[config.mk]
export PLATFORM = asap7
export DESIGN_NAME = cmd_line_parser
export DESIGN_NICKNAME = d
export VERILOG_FILES = /design/src/rtl/console_pkg.sv /design/src/rtl/cmd_entry_cmp.sv /design/src/rtl/cmd_line_parser.sv
export SDC_FILE = /design/constraint.sdc
export NUM_CORES = 1
export LEC_CHECK = 0
export ABC_AREA = 1
export BUFFER_PORTS_ARGS = -buffer_cell BUFx2_ASAP7_75t_R
export CORE_UTILIZATION = 30
export CORNER = BC
export DETAILED_ROUTE_END_ITERATION = 12
export GPL_ROUTABILITY_DRIVEN = 0
export GPL_TIMING_DRIVEN = 0
export PLACE_DENSITY = 0.53
export SLEW_MARGIN = 20
export SYNTH_ARGS = -nofsm -noshare
export SYNTH_HDL_FRONTEND = slang
export SYNTH_HIERARCHICAL = 1
export SYNTH_MINIMUM_KEEP_SIZE = 0
export SYNTH_SLANG_ARGS = --single-unit
[constraint.sdc]
# times in ps, capacitances in fF
create_clock -name clk -period 672 [get_ports clk]
set_input_delay 201.6 -clock clk [delete_from_list [all_inputs] [get_ports clk]]
set_output_delay 201.6 -clock clk [all_outputs]
set_load 0.5 [all_outputs]
[src/rtl/console_pkg.sv]
// Shared console types, character codes and the fixed command table used by
// the line parser and its entry comparator.
package console_pkg;

  localparam int MAX_LEN_DEF = 16;
  localparam int CMD_NUM     = 4;
  localparam int CMD_CHARS   = 4;

  typedef logic [2:0] cmd_id_t;

  typedef enum logic [2:0] {
    S_PROMPT,
    S_WAIT_RDY,
    S_COLLECT,
    S_MATCH,
    S_EXEC,
    S_NOCOM
  } state_t;

  typedef enum logic {
    RET_COLLECT,
    RET_PROMPT
  } ret_t;

  localparam logic [7:0] CH_CR  = 8'h0D;
  localparam logic [7:0] CH_LF  = 8'h0A;
  localparam logic [7:0] CH_BS  = 8'h08;
  localparam logic [7:0] CH_DEL = 8'h7F;

  // First character sits in the most significant byte; shorter names are
  // padded with 0x00 on the right.
  localparam logic [8*CMD_CHARS-1:0] CMD_TABLE [CMD_NUM] = '{
    "help",
    {"led", 8'h00},
    "stat",
    {"clr", 8'h00}
  };

  // Byte i of table entry k, zero beyond the stored name or table end.
  function automatic logic [7:0] cmd_byte(input cmd_id_t k, input int unsigned i);
    logic [8*CMD_CHARS-1:0] word;
    logic [8*CMD_CHARS-1:0] shifted;
    word = '0;
    for (int e = 0; e < CMD_NUM; e++) begin
      if (k == cmd_id_t'(e)) word = CMD_TABLE[e];
    end
    shifted = '0;
    if (i < CMD_CHARS) shifted = word >> (8 * (CMD_CHARS - 1 - i));
    return shifted[7:0];
  endfunction

endpackage

[src/rtl/cmd_entry_cmp.sv]
// Combinational full-width comparison of the line buffer against command
// table entry k; all MAX_LEN bytes must match, including zero padding.
module cmd_entry_cmp
  import console_pkg::*;
#(
  parameter int MAX_LEN = MAX_LEN_DEF
) (
  input  logic [8*MAX_LEN-1:0] line_flat,
  input  cmd_id_t              k,
  output logic                 hit
);

  logic [MAX_LEN-1:0] byte_eq;

  genvar gi;
  generate
    for (gi = 0; gi < MAX_LEN; gi++) begin : g_byte
      assign byte_eq[gi] = (line_flat[8*gi +: 8] == cmd_byte(k, gi));
    end
  endgenerate

  assign hit = &byte_eq;

endmodule

[src/rtl/cmd_line_parser.sv]
// Console line editor: collects UART bytes, handles backspace, matches the
// finished line against the command table and sequences prompt requests.
module cmd_line_parser
  import console_pkg::*;
#(
  parameter int MAX_LEN = MAX_LEN_DEF
) (
  input  logic       clk,
  input  logic       rst_n,
  input  logic [7:0] rx_data,
  input  logic       rx_valid,
  input  logic       prompt_ready,
  output logic       init,
  output logic       no_com,
  output logic       cmd_valid,
  output logic [2:0] cmd_id,
  input  logic       cmd_done,
  output logic       rx_drop,
  output logic [4:0] line_len
);

  localparam int LW = $clog2(MAX_LEN + 1);

  state_t        state_reg, state_next;
  ret_t          ret_reg, ret_next;
  logic          first_reg, first_next;
  logic [LW-1:0] len_reg, len_next;
  logic          ovf_reg, ovf_next;
  cmd_id_t       k_reg, k_next;
  cmd_id_t       cmd_id_reg, cmd_id_next;
  logic [7:0]    buf_reg [MAX_LEN];

  logic                 buf_wr;
  logic                 buf_clr;
  logic [LW-1:0]        buf_idx;
  logic [7:0]           buf_wdata;
  logic                 init_c;
  logic                 no_com_c;
  logic                 is_print;
  logic                 entry_hit;
  logic [8*MAX_LEN-1:0] line_flat;

  genvar gi;
  generate
    for (gi = 0; gi < MAX_LEN; gi++) begin : g_buf
      always_ff @(posedge clk) begin
        if (!rst_n || buf_clr) begin
          buf_reg[gi] <= 8'h00;
        end else if (buf_wr && buf_idx == LW'(gi)) begin
          buf_reg[gi] <= buf_wdata;
        end
      end
      assign line_flat[8*gi +: 8] = buf_reg[gi];
    end
  endgenerate

  cmd_entry_cmp #(
    .MAX_LEN (MAX_LEN)
  ) u_cmp (
    .line_flat (line_flat),
    .k         (k_reg),
    .hit       (entry_hit)
  );

  always_ff @(posedge clk) begin
    if (!rst_n) begin
      state_reg  <= S_PROMPT;
      ret_reg    <= RET_COLLECT;
      first_reg  <= 1'b0;
      len_reg    <= '0;
      ovf_reg    <= 1'b0;
      k_reg      <= '0;
      cmd_id_reg <= '0;
    end else begin
      state_reg  <= state_next;
      ret_reg    <= ret_next;
      first_reg  <= first_next;
      len_reg    <= len_next;
      ovf_reg    <= ovf_next;
      k_reg      <= k_next;
      cmd_id_reg <= cmd_id_next;
    end
  end

  assign is_print = (rx_data >= 8'h20) && (rx_data <= 8'h7E);

  always_comb begin
    state_next  = state_reg;
    ret_next    = ret_reg;
    first_next  = first_reg;
    len_next    = len_reg;
    ovf_next    = ovf_reg;
    k_next      = k_reg;
    cmd_id_next = cmd_id_reg;
    buf_wr      = 1'b0;
    buf_clr     = 1'b0;
    buf_idx     = '0;
    buf_wdata   = 8'h00;
    init_c      = 1'b0;
    no_com_c    = 1'b0;
    case (state_reg)
      S_PROMPT: begin
        if (prompt_ready) begin
          init_c     = 1'b1;
          ret_next   = RET_COLLECT;
          first_next = 1'b1;
          state_next = S_WAIT_RDY;
        end
      end
      S_WAIT_RDY: begin
        // str_init still shows ready in the cycle after a request.
        if (first_reg) begin
          first_next = 1'b0;
        end else if (prompt_ready) begin
          state_next = (ret_reg == RET_COLLECT) ? S_COLLECT : S_PROMPT;
        end
      end
      S_COLLECT: begin
        if (rx_valid) begin
          if (is_print) begin
            if (len_reg < LW'(MAX_LEN)) begin
              buf_wr    = 1'b1;
              buf_idx   = len_reg;
              buf_wdata = rx_data;
              len_next  = len_reg + 1'b1;
            end else begin
              ovf_next = 1'b1;
            end
          end else if (rx_data == CH_BS || rx_data == CH_DEL) begin
            if (len_reg != '0) begin
              buf_wr   = 1'b1;
              buf_idx  = len_reg - 1'b1;
              len_next = len_reg - 1'b1;
            end
          end else if (rx_data == CH_CR) begin
            if (len_reg == '0 && !ovf_reg) begin
              state_next = S_PROMPT;
            end else begin
              k_next     = '0;
              state_next = S_MATCH;
            end
          end
        end
      end
      S_MATCH: begin
        if (entry_hit && !ovf_reg) begin
          cmd_id_next = k_reg;
          state_next  = S_EXEC;
        end else if (k_reg == cmd_id_t'(CMD_NUM - 1)) begin
          state_next = S_NOCOM;
        end else begin
          k_next = k_reg + 1'b1;
        end
      end
      S_EXEC: begin
        if (cmd_done) begin
          buf_clr    = 1'b1;
          len_next   = '0;
          ovf_next   = 1'b0;
          state_next = S_PROMPT;
        end
      end
      S_NOCOM: begin
        if (prompt_ready) begin
          no_com_c   = 1'b1;
          buf_clr    = 1'b1;
          len_next   = '0;
          ovf_next   = 1'b0;
          ret_next   = RET_PROMPT;
          first_next = 1'b1;
          state_next = S_WAIT_RDY;
        end
      end
      default: state_next = S_PROMPT;
    endcase
  end

  // Pulses are qualified with rst_n so nothing is requested while in reset.
  assign init      = init_c & rst_n;
  assign no_com    = no_com_c & rst_n;
  assign rx_drop   = rx_valid & (state_reg != S_COLLECT) & rst_n;
  assign cmd_valid = (state_reg == S_EXEC);
  assign cmd_id    = cmd_id_reg;
  assign line_len  = 5'(len_reg);

endmodule

==> flow_summary_export.csv, run 1 <==
group,metric,value,unit
outcome,status,"completed",
min_path,worstHoldPathType,"flip-flop to flip-flop",
floorplanning,io_pins,25,
yosys,synthSimpleGateAreaFrac,38.04,%
final_layout,area_growth,11.40,%
sta,maxSlewViolCount,0,
floorplanning,die_area,478.3,um2
floorplanning,rows,73,
clock_tree,cts-buffers-inserted,17,
sta,report.final.setup_viol,0,
yosys,synth_area,118.4,um2
placement,place_hpwl,1677,um
global_route,grt_use_m4,1.583,%
clock_tree,htreeDepth,4,
setup_path,cp.arrival,305,ps
detailed_routing,drc,0,
setup_path,cp-start-kind,"input pin",
yosys,syn_avg_cell_area,0.1289,um2
floorplanning,initial_utilization,30.32,%
clock_tree,post_cts_resized,0,
floorplanning,die_w,21.87,um
placement,port_buffers,23,
global_route,grt_start_max_net_pins,17,
clock_tree,clock_latency,65,ps
power,vdd_drop_max,1.800,mV
global_route,grt_overflow,0,
global_route,busiest_layer,"M2",
yosys,yosysWarnings,33,
global_route,use_m2,13.58,%
clock_tree,clock_sinks,129,
sta,setup_ws,164.9,ps
final_layout,final_cells,1135,
detailed_routing,vias,7040,
detailed_routing,ant_nets,0,
yosys,yosysUniqueCellTypes,33,
detailed_routing,dr.pass1.iters,2,
flow_run,cap_violations,0,
setup_path,path_class,"input pin to primary output",
setup_path,critPathMaxFanout,10,
floorplanning,core,390.6,um2
placement,place_inst,1103,
sta,final_hold_viol_count,0,
detailed_routing,vias_per_cell,6.203,
final_layout,mostFrequentLayoutCells,"INVx1 (157), OAI21x1 (150), DFFHQNx1 (129), NAND3x1 (123), NOR2x1 (119)",
yosys,synth-compound-area-share,18.92,%
min_path,hold-path-cell-count,1,
global_route,track_usage,5.837,%
sta,relSlewSlack,72.40,%
sta,fin_setup_tns,0,ps
yosys,synth_comb_area_leader,"simple AND/OR/NAND/NOR gates",
sta,rsz0062_at_grt,"no",
sta,whs,34.87,ps
yosys,synth-xor-area-share,0.5416,%
clock_tree,cts_hold_buf,0,
yosys,syn_inst,919,
sta,min_period_over_period,75.46,%
global_route,grt_use_m3,11.79,%
setup_path,cp.required,470,ps
detailed_routing,wl_per_cell,1.927,um
final_layout,final_common_cell,"INVx1",
detailed_routing,postRouteWirelength,2187,um
clock_tree,cts_setup_buffers,0,
sta,finClkSkew,5.944,ps
final_layout,diodes,0,
sta,layout_min_cycle_time,507.1,ps
sta,clock.fmax,1.972,GHz
setup_path,rr_worst_depth,15,
final_layout,num-fill-cells,1848,
power,cellLeakagePower,83.36,nW
final_layout,final_nets,989,
setup_path,endpoint_kind,"primary output",
clock_tree,clockBufferDepth,2,
detailed_routing,drtIter0Drc,81,
yosys,yosysSeqAreaShare,31.76,%
sta,worstMarginPinSlew,88.32,ps
clock_tree,cts_tree,"done",
final_layout,layout-drive-gt1-share,15.87,%
placement,pre_cts_slack,164.5,ps
clock_tree,clk_pin_slew,12,ps
clock_tree,cts-root-buf,"BUFx4",
floorplanning,die_y,21.87,um
global_route,grt_pass1_vias,6662,
global_route,grt_pass1_wl,3490,um
power,p_per_area,6633,mW/mm2
yosys,ys_ff_latch,129,
yosys,synth-adder-area-share,0,%
final_layout,largest_reg_flops,112,
Yosys cell counts, drive strengths merged:
library cell / number / area [um2]
INV: 167 / 7.480
OAI21: 150 / 17.50
DFFHQN: 129 / 37.62
NOR2: 127 / 11.58
NAND3: 125 / 20.31
NAND2: 89 / 8.369
BUF: 42 / 5.205
AND3: 20 / 1.750
AOI21: 16 / 1.866
AO21: 12 / 1.050
AND2: 10 / 0.8748
NOR3: 8 / 1.808
OA211: 5 / 0.5832
OA21: 4 / 0.4082
XOR2: 4 / 0.6415
AOI211: 2 / 0.3499
OAI22: 2 / 0.2916
OR2: 2 / 0.1750
AOI22: 1 / 0.1458
OA31: 1 / 0.2187
OR3: 1 / 0.08748
OR4: 1 / 0.1021
TIELO: 1 / 0.04374
stage by stage:
step / utilization, % / total power [W] / cell area, um2
after floorplan: - / 0.0004713 / 119.1
after global placement: 32.01 / 0.0004950 / 125.0
after detailed placement: 32.01 / 0.0004948 / 125.0
after CTS: 33.78 / 0.0008822 / 131.9
after global routing: 33.78 / 0.0009003 / 131.9
final: 33.78 / 0.0008753 / 131.9
path summary, 6_finish.rpt:
kind | startpoint | endpoint | slack, ps
setup / recovery | rst_n | init | 165
setup reg to reg | k_reg[1]$_SDFFE_PN0P_ | k_reg[2]$_SDFFE_PN0P_ | 356
hold / removal | buf_reg[1][35]$_SDFFCE_PN0P_ | buf_reg[1][35]$_SDFFCE_PN0P_ | 35
hold reg to reg | buf_reg[1][35]$_SDFFCE_PN0P_ | buf_reg[1][35]$_SDFFCE_PN0P_ | 35
cell type report:
| type | instances | area [um2] | share of cell area [%] |
|---|---|---|---|
| repair buffers | 23 | 1.677 | 1.271 |
| clock buffers | 24 | 5.657 | 4.287 |
| inverters | 167 | 7.480 | 5.669 |
| clock inverters | 8 | 1.254 | 0.9503 |
| plain buffers | 42 | 5.205 | 3.945 |
| well taps | 146 | 4.257 | 3.227 |
| flip-flops and latches | 129 | 37.62 | 28.51 |
| multi-input cells | 580 | 68.10 | 51.61 |
| tie cells | 16 | 0.6998 | 0.5304 |
worst max-delay path, stage by stage:
cell and delay [ps]:
BUFx2 22, INVx1 42, NOR2x1 18, BUFx2 17
kinds of logic (layout without fill, tap and decap cells):
| family | Yosys count | after routing |
|---|---|---|
| compound gates | 193 | 193 |
| other cells | 1 | 16 |
| buf+inv | 209 | 264 |
| xor+xnor | 4 | 4 |
| simple gates | 383 | 383 |
| flops | 129 | 129 |
report_power, final:
| part | internal, W | switching [W] | leakage [nW] |
|---|---|---|---|
| combinational | 0.0000623 | 0.000114 | 55.9 |
| sequential | 0.000302 | 0.00000599 | 21.3 |
| clock | 0.000251 | 0.000140 | 6.21 |
| total | 0.000615 | 0.000260 | 83.4 |
layer usage:
layer  routed length (um)  part of all wire [%]  vias to the layer above
M2                    967                    44                     3857
M5                     34                   1.6                        0
M1                      -                     -                     3010
M3                   1096                    50                      143
M7                      0                     0                        -
M4                     88                   4.0                       30
M6                      0                     0                        0
Note: power is estimated with default switching activity, not from simulation.
==> inputs of run 2 (changes only) <==
- PLACE_DENSITY: 0.53 -> 0.54
- clock period: 672 -> 420 ps (I/O delays scaled with it)
==> flow_summary_export.csv, run 2 (same netlist as run 1, synthesis figures left out) <==
group,metric,value,unit
clock_tree,clockBufferDepth,2,
global_route,grt_start_max_net_pins,17,
min_path,worstHoldPathType,"flip-flop to flip-flop",
placement,place_hpwl,1656,um
global_route,track_usage,5.764,%
final_layout,num-fill-cells,1882,
floorplanning,io_pins,25,
clock_tree,htreeDepth,4,
sta,rsz0062_at_grt,"no",
setup_path,endpoint_kind,"primary output",
setup_path,crit_chain,"BUFx2 > INVx1 > NOR2x1 > BUFx2",
setup_path,cp_slowest_cell,"INVx1",
floorplanning,initial_utilization,30.32,%
sta,maxSlewViolCount,0,
detailed_routing,wl_per_cell,1.924,um
sta,final_hold_viol_count,0,
setup_path,cp_num_cells,4,
final_layout,area_growth,9.724,%
sta,fin_setup_tns,0,ps
power,vdd_drop_max,2.960,mV
clock_tree,cts-buffers-inserted,17,
detailed_routing,drtIter0Drc,75,
detailed_routing,wl_m3,1073,um
sta,clock.fmax,2.814,GHz
setup_path,cp_top_family,"buffers and inverters",
floorplanning,core,390.6,um2
sta,min_period_over_period,84.62,%
setup_path,crit_top_cell,"BUFx2",
clock_tree,post_cts_resized,0,
sta,finClkSkew,4.521,ps
final_layout,diodes,0,
global_route,grt_pass1_wl,3459,um
clock_tree,clk_pin_slew,14,ps
global_route,grt_pass1_vias,6588,
floorplanning,rows,73,
detailed_routing,drc,0,
clock_tree,cts_tree,"done",
min_path,hold-path-cell-count,1,
detailed_routing,dr.pass1.iters,3,
final_layout,fin_util,33.27,%
outcome,status,"completed",
detailed_routing,wl_m2,994,um
placement,port_buffers,23,
detailed_routing,wl_m4,90,um
final_layout,layout-drive-gt1-share,15.87,%
power,cellLeakagePower,81.35,nW
setup_path,cp-start-kind,"input pin",
detailed_routing,vias,7044,
detailed_routing,vias_per_cell,6.206,
final_layout,mostFrequentLayoutCells,"INVx1 (157), OAI21x1 (150), DFFHQNx1 (129), NAND3x1 (123), NOR2x1 (119)",
detailed_routing,ant_nets,0,
clock_tree,clock_sinks,129,
sta,relSlewSlack,72.22,%
setup_path,cp.arrival,229,ps
final_layout,final_common_cell,"INVx1",
clock_tree,cts-root-buf,"BUFx4",
global_route,grt_overflow,0,
setup_path,slowest_delay,42,ps
power,p_per_area,9606,mW/mm2
setup_path,critPathMaxFanout,10,
flow_run,cap_violations,0,
setup_path,rr_worst_depth,15,
clock_tree,cts_hold_buf,0,
sta,layout_min_cycle_time,355.4,ps
setup_path,path_buf_inv,3,
setup_path,cp.required,294,ps
sta,report.final.setup_viol,0,
clock_tree,cts_setup_buffers,0,
final_layout,largest_reg_flops,112,
final_layout,final_nets,989,
setup_path,path_class,"input pin to primary output",
sta,worstMarginPinSlew,88.88,ps
clock_tree,clock_latency,64,ps
floorplanning,die_w,21.87,um
floorplanning,die_area,478.3,um2
floorplanning,die_y,21.87,um
detailed_routing,postRouteWirelength,2184,um
==> run 2: changes by cell type in the layout (fill, tap and decap cells not counted), sizes merged <==
cell,delta
INV,+4
CKINVDC,-1
BUF,-3
==> run 2: path summary, 6_finish.rpt <==
kind / from / end / slack [ps]
max: rst_n / init / 65
max reg2reg: k_reg[1]$_SDFFE_PN0P_ / k_reg[2]$_SDFFE_PN0P_ / 103
min reg2reg: buf_reg[0][50]$_SDFFCE_PN0P_ / buf_reg[0][50]$_SDFFCE_PN0P_ / 35
min: buf_reg[0][50]$_SDFFCE_PN0P_ / buf_reg[0][50]$_SDFFCE_PN0P_ / 35
==> run 2: through the flow <==
stage / area [um2] / hold slack (ps) / std cells / setup WS, ps / power (W)
6_report: 130.0 / 34.94 / 1135 / 64.60 / 0.001248
5_1_grt: 130.0 / 35.67 / 1135 / 58.27 / 0.001288
4_1_cts: 130.0 / 35.16 / 1135 / 63.29 / 0.001259
3_5_place_dp: 125.0 / 34.90 / 1103 / 34.78 / 0.0007922
3_3_place_gp: 125.0 / 34.67 / 1103 / 36.16 / 0.0007926
2_1_floorplan: 119.1 / 34.06 / 934 / 82.26 / 0.0007541
==> run 2: metal layers <==
metal | vias up | part of all wire [%] | track usage [%]
M1 | 3011 | - | -
M5 | 0 | 1.2 | 1.125
M4 | 30 | 4.1 | 1.672
M6 | 0 | 0 | 0
M3 | 149 | 49 | 11.51
M2 | 3854 | 46 | 13.71
M7 | - | 0 | 0
==> run 2: worst reg2reg max path, delay by kind of cell (launching register included) <==
kind	cells	stage delay [ps]
buffers and inverters	3	86
AO/OA/AOI/OAI	2	30
AND/OR/NAND/NOR	9	121
flip-flops	1	45
XOR/XNOR	1	26
==> run 2: layout make-up <==
| cell class | count | area [um2] | area share, % |
|---|---|---|---|
| Clock inverter | 11 | 1.181 | 0.9087 |
| Buffer | 42 | 5.205 | 4.005 |
| Multi-Input combinational cell | 580 | 68.10 | 52.40 |
| Clock buffer | 21 | 3.747 | 2.883 |
| Timing Repair Buffer | 23 | 1.677 | 1.290 |
| Inverter | 167 | 7.480 | 5.755 |
| Sequential cell | 129 | 37.62 | 28.94 |
| Tie cell | 16 | 0.6998 | 0.5385 |
| Tap cell | 146 | 4.257 | 3.276 |
==> run 2: power by group <==
part / switching [W] / leakage (nW) / internal [W]
Combinational: 0.000184 / 55.9 / 0.0000997
Clock: 0.000213 / 4.20 / 0.000259
Sequential: 0.00000966 / 21.3 / 0.000483
Total: 0.000407 / 81.3 / 0.000842
